**src/rtl/dtype_pipe_pkg.sv**
```systemverilog
// Shared constants and helpers for the dtype_pipe register pipeline.
// Exports the default width/depth and the occupancy-counter width function.
package dtype_pkg;

  localparam int DTYPE_WIDTH_DEF = 8;
  localparam int DTYPE_DEPTH_DEF = 4;

  // Bits needed to count 0..depth inclusive.
  function automatic int occ_w(input int depth);
    return $clog2(depth + 1);
  endfunction

endpackage

```
**src/rtl/dtype_pipe_stage.sv**
```systemverilog
// One pipeline stage: a WIDTH-bit data register and a valid flop sharing en/clr.
// Data and valid are loaded together but never gate one another.
module dtype_stage #(
  parameter int              WIDTH   = 8,
  parameter logic [WIDTH-1:0] RST_VAL = '0
) (
  input  logic             clk,
  input  logic             rst,
  input  logic             en,
  input  logic             clr,
  input  logic [WIDTH-1:0] d,
  input  logic             d_vld,
  output logic [WIDTH-1:0] q,
  output logic             q_vld
);

  logic [WIDTH-1:0] data_d, data_q;
  logic             vld_d, vld_q;

  // Flush outranks the shift enable; with neither, the stage holds.
  always_comb begin
    data_d = data_q;
    vld_d  = vld_q;
    if (clr) begin
      data_d = RST_VAL;
      vld_d  = 1'b0;
    end else if (en) begin
      data_d = d;
      vld_d  = d_vld;
    end
  end

  always_ff @(posedge clk or posedge rst) begin
    if (rst) begin
      data_q <= RST_VAL;
      vld_q  <= 1'b0;
    end else begin
      data_q <= data_d;
      vld_q  <= vld_d;
    end
  end

  assign q     = data_q;
  assign q_vld = vld_q;

endmodule

```
**src/rtl/dtype_pipe.sv**
```systemverilog
// WIDTH-bit, DEPTH-stage enabled delay line with per-stage valid, flush and reset value.
// Define DTYPE_PIPE_OCC_EN to add the registered occupancy counter and its occ port.
module dtype_pipe
  import dtype_pkg::*;
#(
  parameter int               WIDTH   = DTYPE_WIDTH_DEF,
  parameter int               DEPTH   = DTYPE_DEPTH_DEF,
  parameter logic [WIDTH-1:0] RST_VAL = {WIDTH{1'b0}}
) (
  input  logic                      clk,
  input  logic                      rst,
  input  logic                      en,
  input  logic                      clr,
  input  logic [WIDTH-1:0]          d,
  input  logic                      d_vld,
  output logic [WIDTH-1:0]          q,
  output logic [WIDTH-1:0]          q_n,
`ifdef DTYPE_PIPE_OCC_EN
  output logic [occ_w(DEPTH)-1:0]   occ,
`endif
  output logic                      q_vld
);

  logic [WIDTH-1:0] data_w [DEPTH];
  logic [DEPTH-1:0] vld_w;

  genvar gi;
  generate
    for (gi = 0; gi < DEPTH; gi++) begin : g_stage
      logic [WIDTH-1:0] stage_d;
      logic             stage_d_vld;

      if (gi == 0) begin : g_head
        assign stage_d     = d;
        assign stage_d_vld = d_vld;
      end else begin : g_body
        assign stage_d     = data_w[gi-1];
        assign stage_d_vld = vld_w[gi-1];
      end

      dtype_stage #(
        .WIDTH   (WIDTH),
        .RST_VAL (RST_VAL)
      ) u_stage (
        .clk   (clk),
        .rst   (rst),
        .en    (en),
        .clr   (clr),
        .d     (stage_d),
        .d_vld (stage_d_vld),
        .q     (data_w[gi]),
        .q_vld (vld_w[gi])
      );
    end
  endgenerate

  assign q     = data_w[DEPTH-1];
  assign q_n   = ~data_w[DEPTH-1];
  assign q_vld = vld_w[DEPTH-1];

`ifdef DTYPE_PIPE_OCC_EN
  localparam int OW = occ_w(DEPTH);

  logic [OW-1:0] occ_d, occ_q;

  // Tracks the stage shift exactly: one word enters with d_vld, one leaves from the tail.
  always_comb begin
    occ_d = occ_q;
    if (clr) begin
      occ_d = '0;
    end else if (en) begin
      occ_d = occ_q + OW'(d_vld) - OW'(vld_w[DEPTH-1]);
    end
  end

  always_ff @(posedge clk or posedge rst) begin
    if (rst) begin
      occ_q <= '0;
    end else begin
      occ_q <= occ_d;
    end
  end

  assign occ = occ_q;

  occ_matches_vld: assert property (@(posedge clk) disable iff (rst)
    occ_q == OW'($countones(vld_w)));
`endif

endmodule

```
**config.mk**
```make
export PLATFORM = asap7
export DESIGN_NAME = dtype_pipe
export DESIGN_NICKNAME = d
export VERILOG_FILES = /design/src/rtl/dtype_pipe_pkg.sv /design/src/rtl/dtype_pipe_stage.sv /design/src/rtl/dtype_pipe.sv
export SDC_FILE = /design/constraint.sdc
export NUM_CORES = 1
export LEC_CHECK = 0
export BUFFER_PORTS_ARGS = -buffer_cell BUFx3_ASAP7_75t_R
export CORE_ASPECT_RATIO = 0.7
export CORE_MARGIN = 1.2
export CORE_UTILIZATION = 23
export CORNER = BC
export DETAILED_ROUTE_END_ITERATION = 10
export GPL_TIMING_DRIVEN = 0
export PLACE_DENSITY = 0.38
export SLEW_MARGIN = 25
export SYNTH_ARGS = -nofsm -noshare
export SYNTH_HDL_FRONTEND = slang
export SYNTH_SLANG_ARGS = --single-unit
```
**constraint.sdc**
```tcl
# times in ps, capacitances in fF
create_clock -name clk -period 140 [get_ports clk]
set_clock_uncertainty 20 [all_clocks]
set_input_delay 0 -clock clk [delete_from_list [all_inputs] [get_ports clk]]
set_output_delay 0 -clock clk [all_outputs]
set_load 1 [all_outputs]
```
==> results of run 1 <==
==> sequential cells by signal (all words and copies together) (netlist names) <==
name / cells
g_stage.u_stage.q: 32
g_stage.u_stage.q_vld: 4
==> cell usage after synthesis <==
| cell type | count |
|---|---|
| BUFx3 | 2 |
| NOR2x1 | 9 |
| INVx2 | 1 |
| BUFx12f | 5 |
| OA21x2 | 9 |
| INVx1 | 28 |
| TIEHIx1 | 1 |
| OA211x2 | 27 |
| NAND2x1 | 27 |
| DFFASRHQNx1 | 36 |
| AND2x2 | 9 |
| BUFx2 | 4 |
==> routing by layer <==
layer | GRT usage [%] | vias up | routed length, um
M1 | - | 698 | -
M2 | 10.5 | 1020 | 259
M3 | 7.41 | 54 | 216
M4 | 2.04 | 15 | 40
M5 | 1.02 | 0 | 10
M6 | 0 | 0 | 0
M7 | 0 | - | 0
==> worst reg2reg max path: cells and delay by family, from the launching register on <==
family	cells	stage delay, ps
buffers and inverters	1	13
AOI/OAI and AO/OA	1	20
and+or+nand+nor	1	13
DFF	1	46
==> worst paths after layout <==
check / from / slack (ps) / depth (start not counted) / to
max: en / 5 / 9 / g_stage[0].u_stage.q[3]
min: rst / 0.4 / 7 / g_stage[3].u_stage.q[1]
max reg2reg: g_stage[1].u_stage.q[4] / 18 / 3 / g_stage[2].u_stage.q[4]
min reg2reg: g_stage[3].u_stage.q_vld / 35 / 2 / g_stage[3].u_stage.q_vld
max in group asynchronous: rst / 59 / 8 / g_stage[0].u_stage.q[1]
min in group clk: en / 7 / 5 / g_stage[2].u_stage.q_vld
==> power breakdown <==
group          internal [W]  leakage [nW]  total (W)  switching (W)
Clock              0.000150         0.685   0.000279       0.000130
Sequential         0.000283          3.85   0.000299      0.0000164
Combinational      0.000101          12.9   0.000177      0.0000761
Total              0.000534          17.5   0.000756       0.000222
==> area by class of cell <==
class                      count  area (sq um)  area share, %
buffer                        11          1.78           5.04
clock buffer                   7         0.860           2.44
inverter                      29          1.28           3.63
multi-input combinational     81          8.00           22.7
sequential                    36          13.6           38.6
tap                           62          1.81           5.12
tie                           36          1.57           4.46
timing repair buffer          78          6.36           18.0
==> through the flow <==
stage               util [%]  area (sq um)
floorplan                  -          26.3
global placement        29.6          30.5
detailed placement      30.0          31.0
CTS                     34.3          35.3
global route            34.3          35.3
finish                  34.3          35.3
==> cell families (layout without fill, tap and decap cells) <==
family                 count (synthesis)  after routing  share of synthesized area [%]
other                                  1             36                          0.177
AO/OA/AOI/OAI                         36             36                           16.4
buffers and inverters                 40            125                           12.4
AND/OR/NAND/NOR                       45             45                           15.9
flip-flops                            36             36                           55.1
==> metrics.txt, run 1 <==
post-synth top area share a little under three fifths; maximum VDD drop about 0.0044 V; gr usage total roughly 4.2%; routability congestion estimate approximately 0.51; hold buffers post-CTS between 40 and 50; most common cell after layout, fill and taps aside BUFx2; Final Setup Violations 0; DR DRC count 0; PortBufs 28; pin count of the biggest net entering global routing 16; RSZ-0062 raised after global routing no; worst-skew pair later-pin latency a little over 40 ps; Synth Warn # 1; grt ovf 0; final setup TNS 0 ps; most used cell, CP BUFx2; leading post-synthesis cells by cell area DFFASRHQNx1 (55%), OA211x2 (13%), NAND2x1 (9.5%), BUFx12f (5.3%), INVx1 (4.9%); period utilization 96.6%; Critical Path Fanout Max 10; post-synthesis instance area 24.8 sq um; Place WS 27.4 ps; width of the die around 15 um; Initial Util 24.0%; Via Count roughly 1800; DRT Pass-1 Iters 4; CTS root buf BUFx4; Placed Cells 285; startpoint types input pin; CTS clk-pin slew, worst paths between 15 and 20 ps; vias in the first global route 1736; CP bufs+invs 7; Unique masters post-synth 12; register area share after synthesis between 50 and 60%; fmax roughly 7.4 GHz; run status finished, final reports clean; fraction of layout cells with a size suffix above 1 approximately half; Fillers 527; Layout area overhead 42.6%; CTS tree built; Gates resized, CTS repair 0; detailed placement HPWL 360 um; setup bufs post-CTS 0; htree depth 2; Tot Pwr approximately 0.00076 W; max-slew violation count 0; I/O pin cnt 30; Antenna Violating Nets Remaining 0; Row Count 31; final worst slack roughly 4.7 ps; core box area 103 sq um; Final Hold Vio Count 0; crit-path max cell delay 28 ps; CTS buffer count 5; worst-path cell chain BUFx2 -> BUFx2 -> BUFx12f -> BUFx2 -> BUFx12f -> AND2x2 -> BUFx2 -> OA21x2 -> BUFx2; measured slew at the worst slew-check pin approximately 43 ps; DRT Wirelength between 500 and 600 um; DIE AREA approximately 160 sq um; critical path's slowest cell BUFx2; Die Y between 10 and 15 um; routed vias/inst about 5.3; hold slack final between 0.4 and 0.5 ps; Diodes inserted 0; Critical Path End Type flop; leak pwr 17.5 nW; Final Critical Period around 140 ps; Yosys top cell by area DFFASRHQNx1; WP data arrival 143 ps; Final Instance Count excl. Fillers 340; Clock Path Buffers 2; kind of critical path input pin to flop; Routed WL per cell 1.55 um; CTS sink cnt 36; CP required roughly 150 ps; first-pass GRT wire length 855 um; commonest cells after routing, fill and taps aside BUFx2 (52), DFFASRHQNx1 (36), TIEHIx1 (36), BUFx3 (30), INVx1 (28); Relative slew margins between 80 and 90%; Synth Area per Inst 0.157 sq um; Max-Cap Viols 0; HP Class input pin to asynchronous set/reset pin; pwr dens roughly 21000 mW/mm^2; Post-Synthesis Cells approximately 160; number of DRC markers in iteration 0 43; Top Family by Delay on Critical Path buffers and inverters; flops & latches, synth 36; Nets 291
No activity file was read; power rests on OpenSTA's default activity.
==> run 2, diff against run 1 <==
- CORE_UTILIZATION: 23 -> 47
- PLACE_DENSITY: 0.38 -> 0.66
- SYNTH_HIERARCHICAL: unset -> 1
- SYNTH_MINIMUM_KEEP_SIZE: unset -> 0
==> run 2 against run 1 <==
Sequential share of layout area down 4.5 points. Core utilization up 34 points. Sequential power down 19%. Die area down 35%. Largest cell class unchanged. Global-route usage up 2.1 points. Via count up 15%. Hold slack better by 1.4 ps. Fmax up 0.11%. Power down 17%.
==> metrics.txt, run 2 <==
period utilization 96.5% (was 96.6%); Final Hold Vio Count 0 (unchanged); HP Class input pin to asynchronous set/reset pin (unchanged); Fillers 311 (was 527); flops & latches, synth 36 (unchanged); Max-Cap Viols 0 (unchanged); reg-to-reg slack, setup 14 ps (was 18 ps); max reg flops 32 (unchanged); Initial Util 50.6% (was 24.0%); routability congestion estimate 0.525 (was 0.507); CTS root buf BUFx2 (was BUFx4); post-synth top area share 46.2% (was 55.1%); CTS tree built (unchanged); Critical Path Fanout Max 2 (was 10); Placed Cells 313 (was 285); Post-Synthesis Cells 208 (was 158); most common cell after layout, fill and taps aside BUFx2 (unchanged); fmax 7.40 GHz (was 7.39 GHz); core box area 58.3 sq um (was 103 sq um); post-synthesis instance area 29.5 sq um (was 24.8 sq um); Nets 350 (was 291); CP required 120 ps (was 148 ps); width of the die 11.9 um (was 14.8 um); grt ovf 0 (unchanged); Die Y 9.03 um (was 11.1 um); measured slew at the worst slew-check pin 64.5 ps (was 42.7 ps); vias in the first global route 2047 (was 1736); commonest cells after routing, fill and taps aside BUFx2 (72), NAND2x1 (36), AOI21x1 (36), DFFASRHQNx1 (36), TIEHIx1 (36) (was BUFx2 (52), DFFASRHQNx1 (36), TIEHIx1 (36), BUFx3 (30), INVx1 (28)); Finished Cell Area 40.0 sq um (was 35.3 sq um); fraction of layout cells with a size suffix above 1 47.5% (was 51.1%); Final Core Density 68.5% (was 34.3%); kind of critical path flop to primary output (was input pin to flop); number of DRC markers in iteration 0 20 (was 43); pin count of the biggest net entering global routing 11 (was 16); Final Instance Count excl. Fillers 383 (was 340); Unique masters post-synth 11 (was 12); leak pwr 24.9 nW (was 17.5 nW); detailed placement HPWL 364 um (was 360 um); RSZ-0062 raised after global routing yes (was no); Clock Path Buffers 2 (unchanged); most frequent cell after synthesis INVx1 (was DFFASRHQNx1); Row Count 23 (was 31); routed vias/inst 5.37 (was 5.26); Routed WL per cell 1.31 um (was 1.55 um); register area share after synthesis 46.2% (was 55.1%); DP Area 34.6 sq um (was 31.0 sq um); startpoint types flop (was input pin); Synth Warn # 36 (was 1); Yosys top cell by area DFFASRHQNx1 (unchanged); first-pass GRT wire length 866 um (was 855 um); WP data arrival 115 ps (was 143 ps); DIE AREA 107 sq um (was 164 sq um); Diodes inserted 0 (unchanged); Synth Area per Inst 0.142 sq um (was 0.157 sq um); Layout area overhead 35.5% (was 42.6%); CTS clk-pin slew, worst paths 23 ps (was 17 ps); I/O pin cnt 30 (unchanged); Synth Flop Type DFFASRHQNx1 (unchanged); max-slew violation count 0 (unchanged); Relative slew margins 79.8% (was 86.6%); DRT Wirelength 502 um (was 527 um); DRT Pass-1 Iters 2 (was 4); Final Setup Violations 0 (unchanged); Final Critical Period 135 ps (about the same); Antenna Violating Nets Remaining 0 (unchanged); CTS buffer count 5 (unchanged); Post-synth top cells INVx1 (40), AOI21x1 (36), DFFASRHQNx1 (36), NAND2x1 (36), OR2x4 (32) (was DFFASRHQNx1 (36), INVx1 (28), NAND2x1 (27), OA211x2 (27)); PortBufs 27 (was 28); DR DRC count 0 (unchanged); gr usage total 6.38% (was 4.25%); maximum VDD drop 0.00666 V (was 0.00438 V); htree depth 2 (unchanged); Via Count 2057 (was 1787); Critical Path End Type primary output (was flop); worst-skew pair later-pin latency 38 ps (was 41 ps); run status finished, final reports clean (unchanged); leading post-synthesis cells by cell area DFFASRHQNx1 (46%), AOI21x1 (14%), OR2x4 (13%), NAND2x1 (11%), INVx1 (5.9%) (was DFFASRHQNx1 (55%), OA211x2 (13%), NAND2x1 (9.5%), BUFx12f (5.3%), INVx1 (4.9%)); ys async rst share 100% (unchanged); pwr dens 15600 mW/mm^2 (was 21400 mW/mm^2); CTS sink cnt 36 (unchanged)
[run 2: cell count changes in the layout (fill, tap and decap cells not counted), moves of 5 or more]
cell,delta
INVx3,+8
OA211x2,-27
AOI21x1,+36
INVx1,+5
OR2x4,+32
BUFx2,+20
INVx2,+6
OA21x2,-9
NOR2x1,-9
BUFx4,-5
AND2x2,-9
NAND2x1,+9
[run 2: stage by stage]
step	total power [W]	hold WS [ps]	setup WS (ps)	setup TNS (ps)
5_1_grt	0.000647	2.12	-0.223	-0.370
3_3_place_gp	0.000360	-5.62	31.2	0
6_report	0.000625	1.85	4.88	0
4_1_cts	0.000626	1.47	1.35	0
3_5_place_dp	0.000361	-5.55	30.4	0
2_1_floorplan	0.000341	-22.9	33.5	0
[run 2: repair_timing]
action / CTS / global route
resized for setup: 0 / 7
setup buffers: 0 / 1
endpoints found under the setup margin: 0 / 10
hold buffers: 62 / 0
hold endpoints to repair: 72 / 0
[run 2: path summary, 6_finish.rpt]
check,to,cells past startpoint,startpoint
setup / recovery,q_n[4],3,g_stage[3].u_stage/q[4]
hold / removal,g_stage[0].u_stage/q[0],6,rst
setup reg to reg,g_stage[3].u_stage/q[2],3,g_stage[3].u_stage/q[2]
hold reg to reg,g_stage[2].u_stage/q[3],3,g_stage[1].u_stage/q[3]
max in group asynchronous,g_stage[1].u_stage/q[5],7,rst
min in group clk,g_stage[2].u_stage/q[4],6,clr
[run 2: logic make-up after synthesis]
family / synth area share, %
AO/OA/AOI/OAI: 14.2
buffers and inverters: 14.4
flip-flops: 46.2
other: 0.593
AND/OR/NAND/NOR: 24.5
[run 2: worst max-delay path, cell delays in order (launching register included)]
cell and delay (ps):
DFFASRHQNx1 45, INVx1 15, INVx3 5, BUFx3 12
[run 2: routing by layer]
layer / track usage [%] / wire length [um]
M2: 14.2 / 207
M3: 12.8 / 240
M4: 2.09 / 33
M5: 2.02 / 21
M6: 0 / 0
M7: 0 / 0
[run 2: power breakdown]
group	internal, W	switching, W
Sequential	0.000237	0.00000580
Combinational	0.0000736	0.0000762
Clock	0.000105	0.000128
Total	0.000416	0.000210
[run 2: layout make-up]
class / count / area, sq um / area share, %
timing repair buffer: 90 / 6.97 / 17.4
multi-input combinational: 108 / 11.4 / 28.6
inverter: 48 / 2.43 / 6.09
clock buffer: 7 / 0.671 / 1.68
sequential: 36 / 13.6 / 34.1
buffer: 12 / 1.92 / 4.81
tap: 46 / 1.34 / 3.35
tie: 36 / 1.57 / 3.94
==> run 3, diff against run 2 <==
- MAX_ROUTING_LAYER: unset -> M5
==> run 3 against run 2 <==
Power is 0.24% lower. Non-clock buffer count stayed put. Core utilization stayed put. Sequential share of layout area stayed put. Sequential power hardly changed. Wire length is 1.0% lower.
==> metrics.txt, run 3 (same netlist as run 2, synthesis figures left out) <==
Top Family by Delay on Critical Path flip-flops (unchanged); M3 WL 243 um (was 240 um); Initial Util 50.6% (unchanged); CP required 120 ps (about the same); DR DRC count 0 (unchanged); Nets 350 (unchanged); Layout area overhead 35.5% (unchanged); vias in the first global route 2033 (was 2047); clock power share 37.1% (was 37.3%); measured slew at the worst slew-check pin 63.8 ps (was 64.5 ps); pin count of the biggest net entering global routing 11 (unchanged); crit-path max cell delay 45 ps (about the same); worst-skew pair later-pin latency 38 ps (about the same); gr usage total 8.32% (was 6.38%); CTS buffer count 5 (unchanged); Row Count 23 (unchanged); first-pass GRT wire length 870 um (was 866 um); maximum VDD drop 0.00665 V (was 0.00666 V); core box area 58.3 sq um (unchanged); startpoint types flop (unchanged); Die Y 9.03 um (unchanged); crit path launch g_stage[3].u_stage/q[4] (unchanged); most common cell after layout, fill and taps aside BUFx2 (unchanged); RSZ-0062 raised after global routing yes (unchanged); htree depth 2 (unchanged); Critical Path End Type primary output (unchanged); commonest cells after routing, fill and taps aside BUFx2 (72), NAND2x1 (36), AOI21x1 (36), DFFASRHQNx1 (36), TIEHIx1 (36) (unchanged); grt ovf 0 (unchanged); DIE AREA 107 sq um (unchanged); fmax 7.39 GHz (was 7.40 GHz); Routed WL per cell 1.30 um (was 1.31 um); switch share 33.4% (was 33.5%); width of the die 11.9 um (unchanged); CTS tree built (unchanged); Via Count 2050 (was 2057); Relative slew margins 80.1% (was 79.8%); Diodes inserted 0 (unchanged); PortBufs 27 (unchanged); Logic pwr share 24.0% (was 23.9%); WP depth 3 (unchanged); DRT Pass-1 Iters 4 (was 2); wl on M2 209 um (was 207 um); CTS clk-pin slew, worst paths 24 ps (was 23 ps); P_sw 0.000208 W (was 0.000210 W); Tot Pwr 0.000624 W (was 0.000625 W); reg-to-reg slack, setup 14 ps (about the same); worst r2r path cells 3 (unchanged); Final Core Density 68.5% (unchanged); CTS sink cnt 36 (unchanged); Worst setup endpoint q_n[4] (unchanged); routability congestion estimate 0.570 (was 0.525); routed vias/inst 5.35 (was 5.37); leak pwr 24.9 nW (unchanged); run status finished, final reports clean (unchanged); Final Critical Period 135 ps (about the same); DRT Wirelength 497 um (was 502 um); number of DRC markers in iteration 0 16 (was 20); I/O pin cnt 30 (unchanged); CTS root buf BUFx2 (unchanged); WP data arrival 115 ps (about the same); internal power 0.000416 W (about the same); detailed placement HPWL 364 um (unchanged); Clock Path Buffers 2 (unchanged); M4 wire length 26 um (was 33 um); FF-to-FF Start g_stage[3].u_stage/q[2] (unchanged); Max-Cap Viols 0 (unchanged); hold slack final 1.94 ps (was 1.85 ps); critical path's slowest cell DFFASRHQNx1 (unchanged); pwr dens 15600 mW/mm^2 (about the same); Final Setup Violations 0 (unchanged); Antenna Violating Nets Remaining 0 (unchanged); Final Hold Vio Count 0 (unchanged); period utilization 96.7% (was 96.5%); kind of critical path flop to primary output (unchanged); max reg flops 32 (unchanged); CP bufs+invs 3 (unchanged); HP Class input pin to asynchronous set/reset pin (unchanged); worst reg2reg endpoint g_stage[3].u_stage/q[2] (unchanged); worst-path cell chain INVx1 -> INVx3 -> BUFx3 (unchanged); Critical Path Fanout Max 2 (unchanged); fraction of layout cells with a size suffix above 1 47.5% (unchanged); max-slew violation count 0 (unchanged); Sequential Power Share 38.9% (was 38.8%)
==> run 3: cell counts in the layout (fill, tap and decap cells not counted) <==
No cell type changed its count.
==> run 3: how the worst min path moves through the flow <==
stage | endpoint | cells past startpoint | startpoint
3_5_place_dp | g_stage[0].u_stage/q_vld | 3 | d_vld
2_1_floorplan | g_stage[0].u_stage/q[0] | 1 | rst
4_1_cts | g_stage[0].u_stage/q[0] | 6 | rst
6_report | g_stage[2].u_stage/q[0] | 6 | rst
5_1_grt | g_stage[2].u_stage/q[0] | 6 | rst
3_3_place_gp | g_stage[0].u_stage/q[7] | 3 | d[7]
==> run 3: timing repair <==
action	4_1_cts	5_1_grt
setup buffers	0	1
setup endpoints to repair	0	10
hold endpoints to repair	72	0
gates resized for setup	0	7
hold buffers	62	0
==> run 3: per-stage QoR <==
step,setup slack (ps),cell area [sq um],TNS (ps),instances
2_1_floorplan,33.5,30.9,0,240
3_3_place_gp,31.2,34.6,0,313
3_5_place_dp,30.4,34.6,0,313
4_1_cts,1.31,39.8,0,382
5_1_grt,-0.227,40.0,-0.378,383
6_report,4.65,40.0,0,383
==> run 3: layout make-up <==
cell class / count / area [sq um]
clock buffers: 7 / 0.671
repair buffers: 90 / 6.97
flip-flops and latches: 36 / 13.6
multi-input cells: 108 / 11.4
well taps: 46 / 1.34
fillers: 311 / 18.4
tie cells: 36 / 1.57
plain buffers: 12 / 1.92
inverters: 48 / 2.43
==> run 3: worst register-to-register path, stage by stage (launching register included) <==
cell         delay [ps]
DFFASRHQNx1          48
OR2x4                26
AOI21x1               8
BUFx2                15
==> run 3: routing by layer <==
metal	track usage (%)	up-vias	share of wire [%]
M5	1.78	0	3.2
M2	14.4	1124	42
M1	-	816	-
M7	-	-	0
M6	-	0	0
M3	12.9	80	49
M4	1.94	30	5.2
==> run 3: power by group through the flow <==
stage / sequential (W) / combinational [W] / clock [W]
floorplan: 0.000249 / 0.0000917 / 0
global placement: 0.000250 / 0.000110 / 0
detailed placement: 0.000250 / 0.000111 / 0
CTS: 0.000243 / 0.000148 / 0.000235
global route: 0.000243 / 0.000158 / 0.000246
finish: 0.000243 / 0.000150 / 0.000232
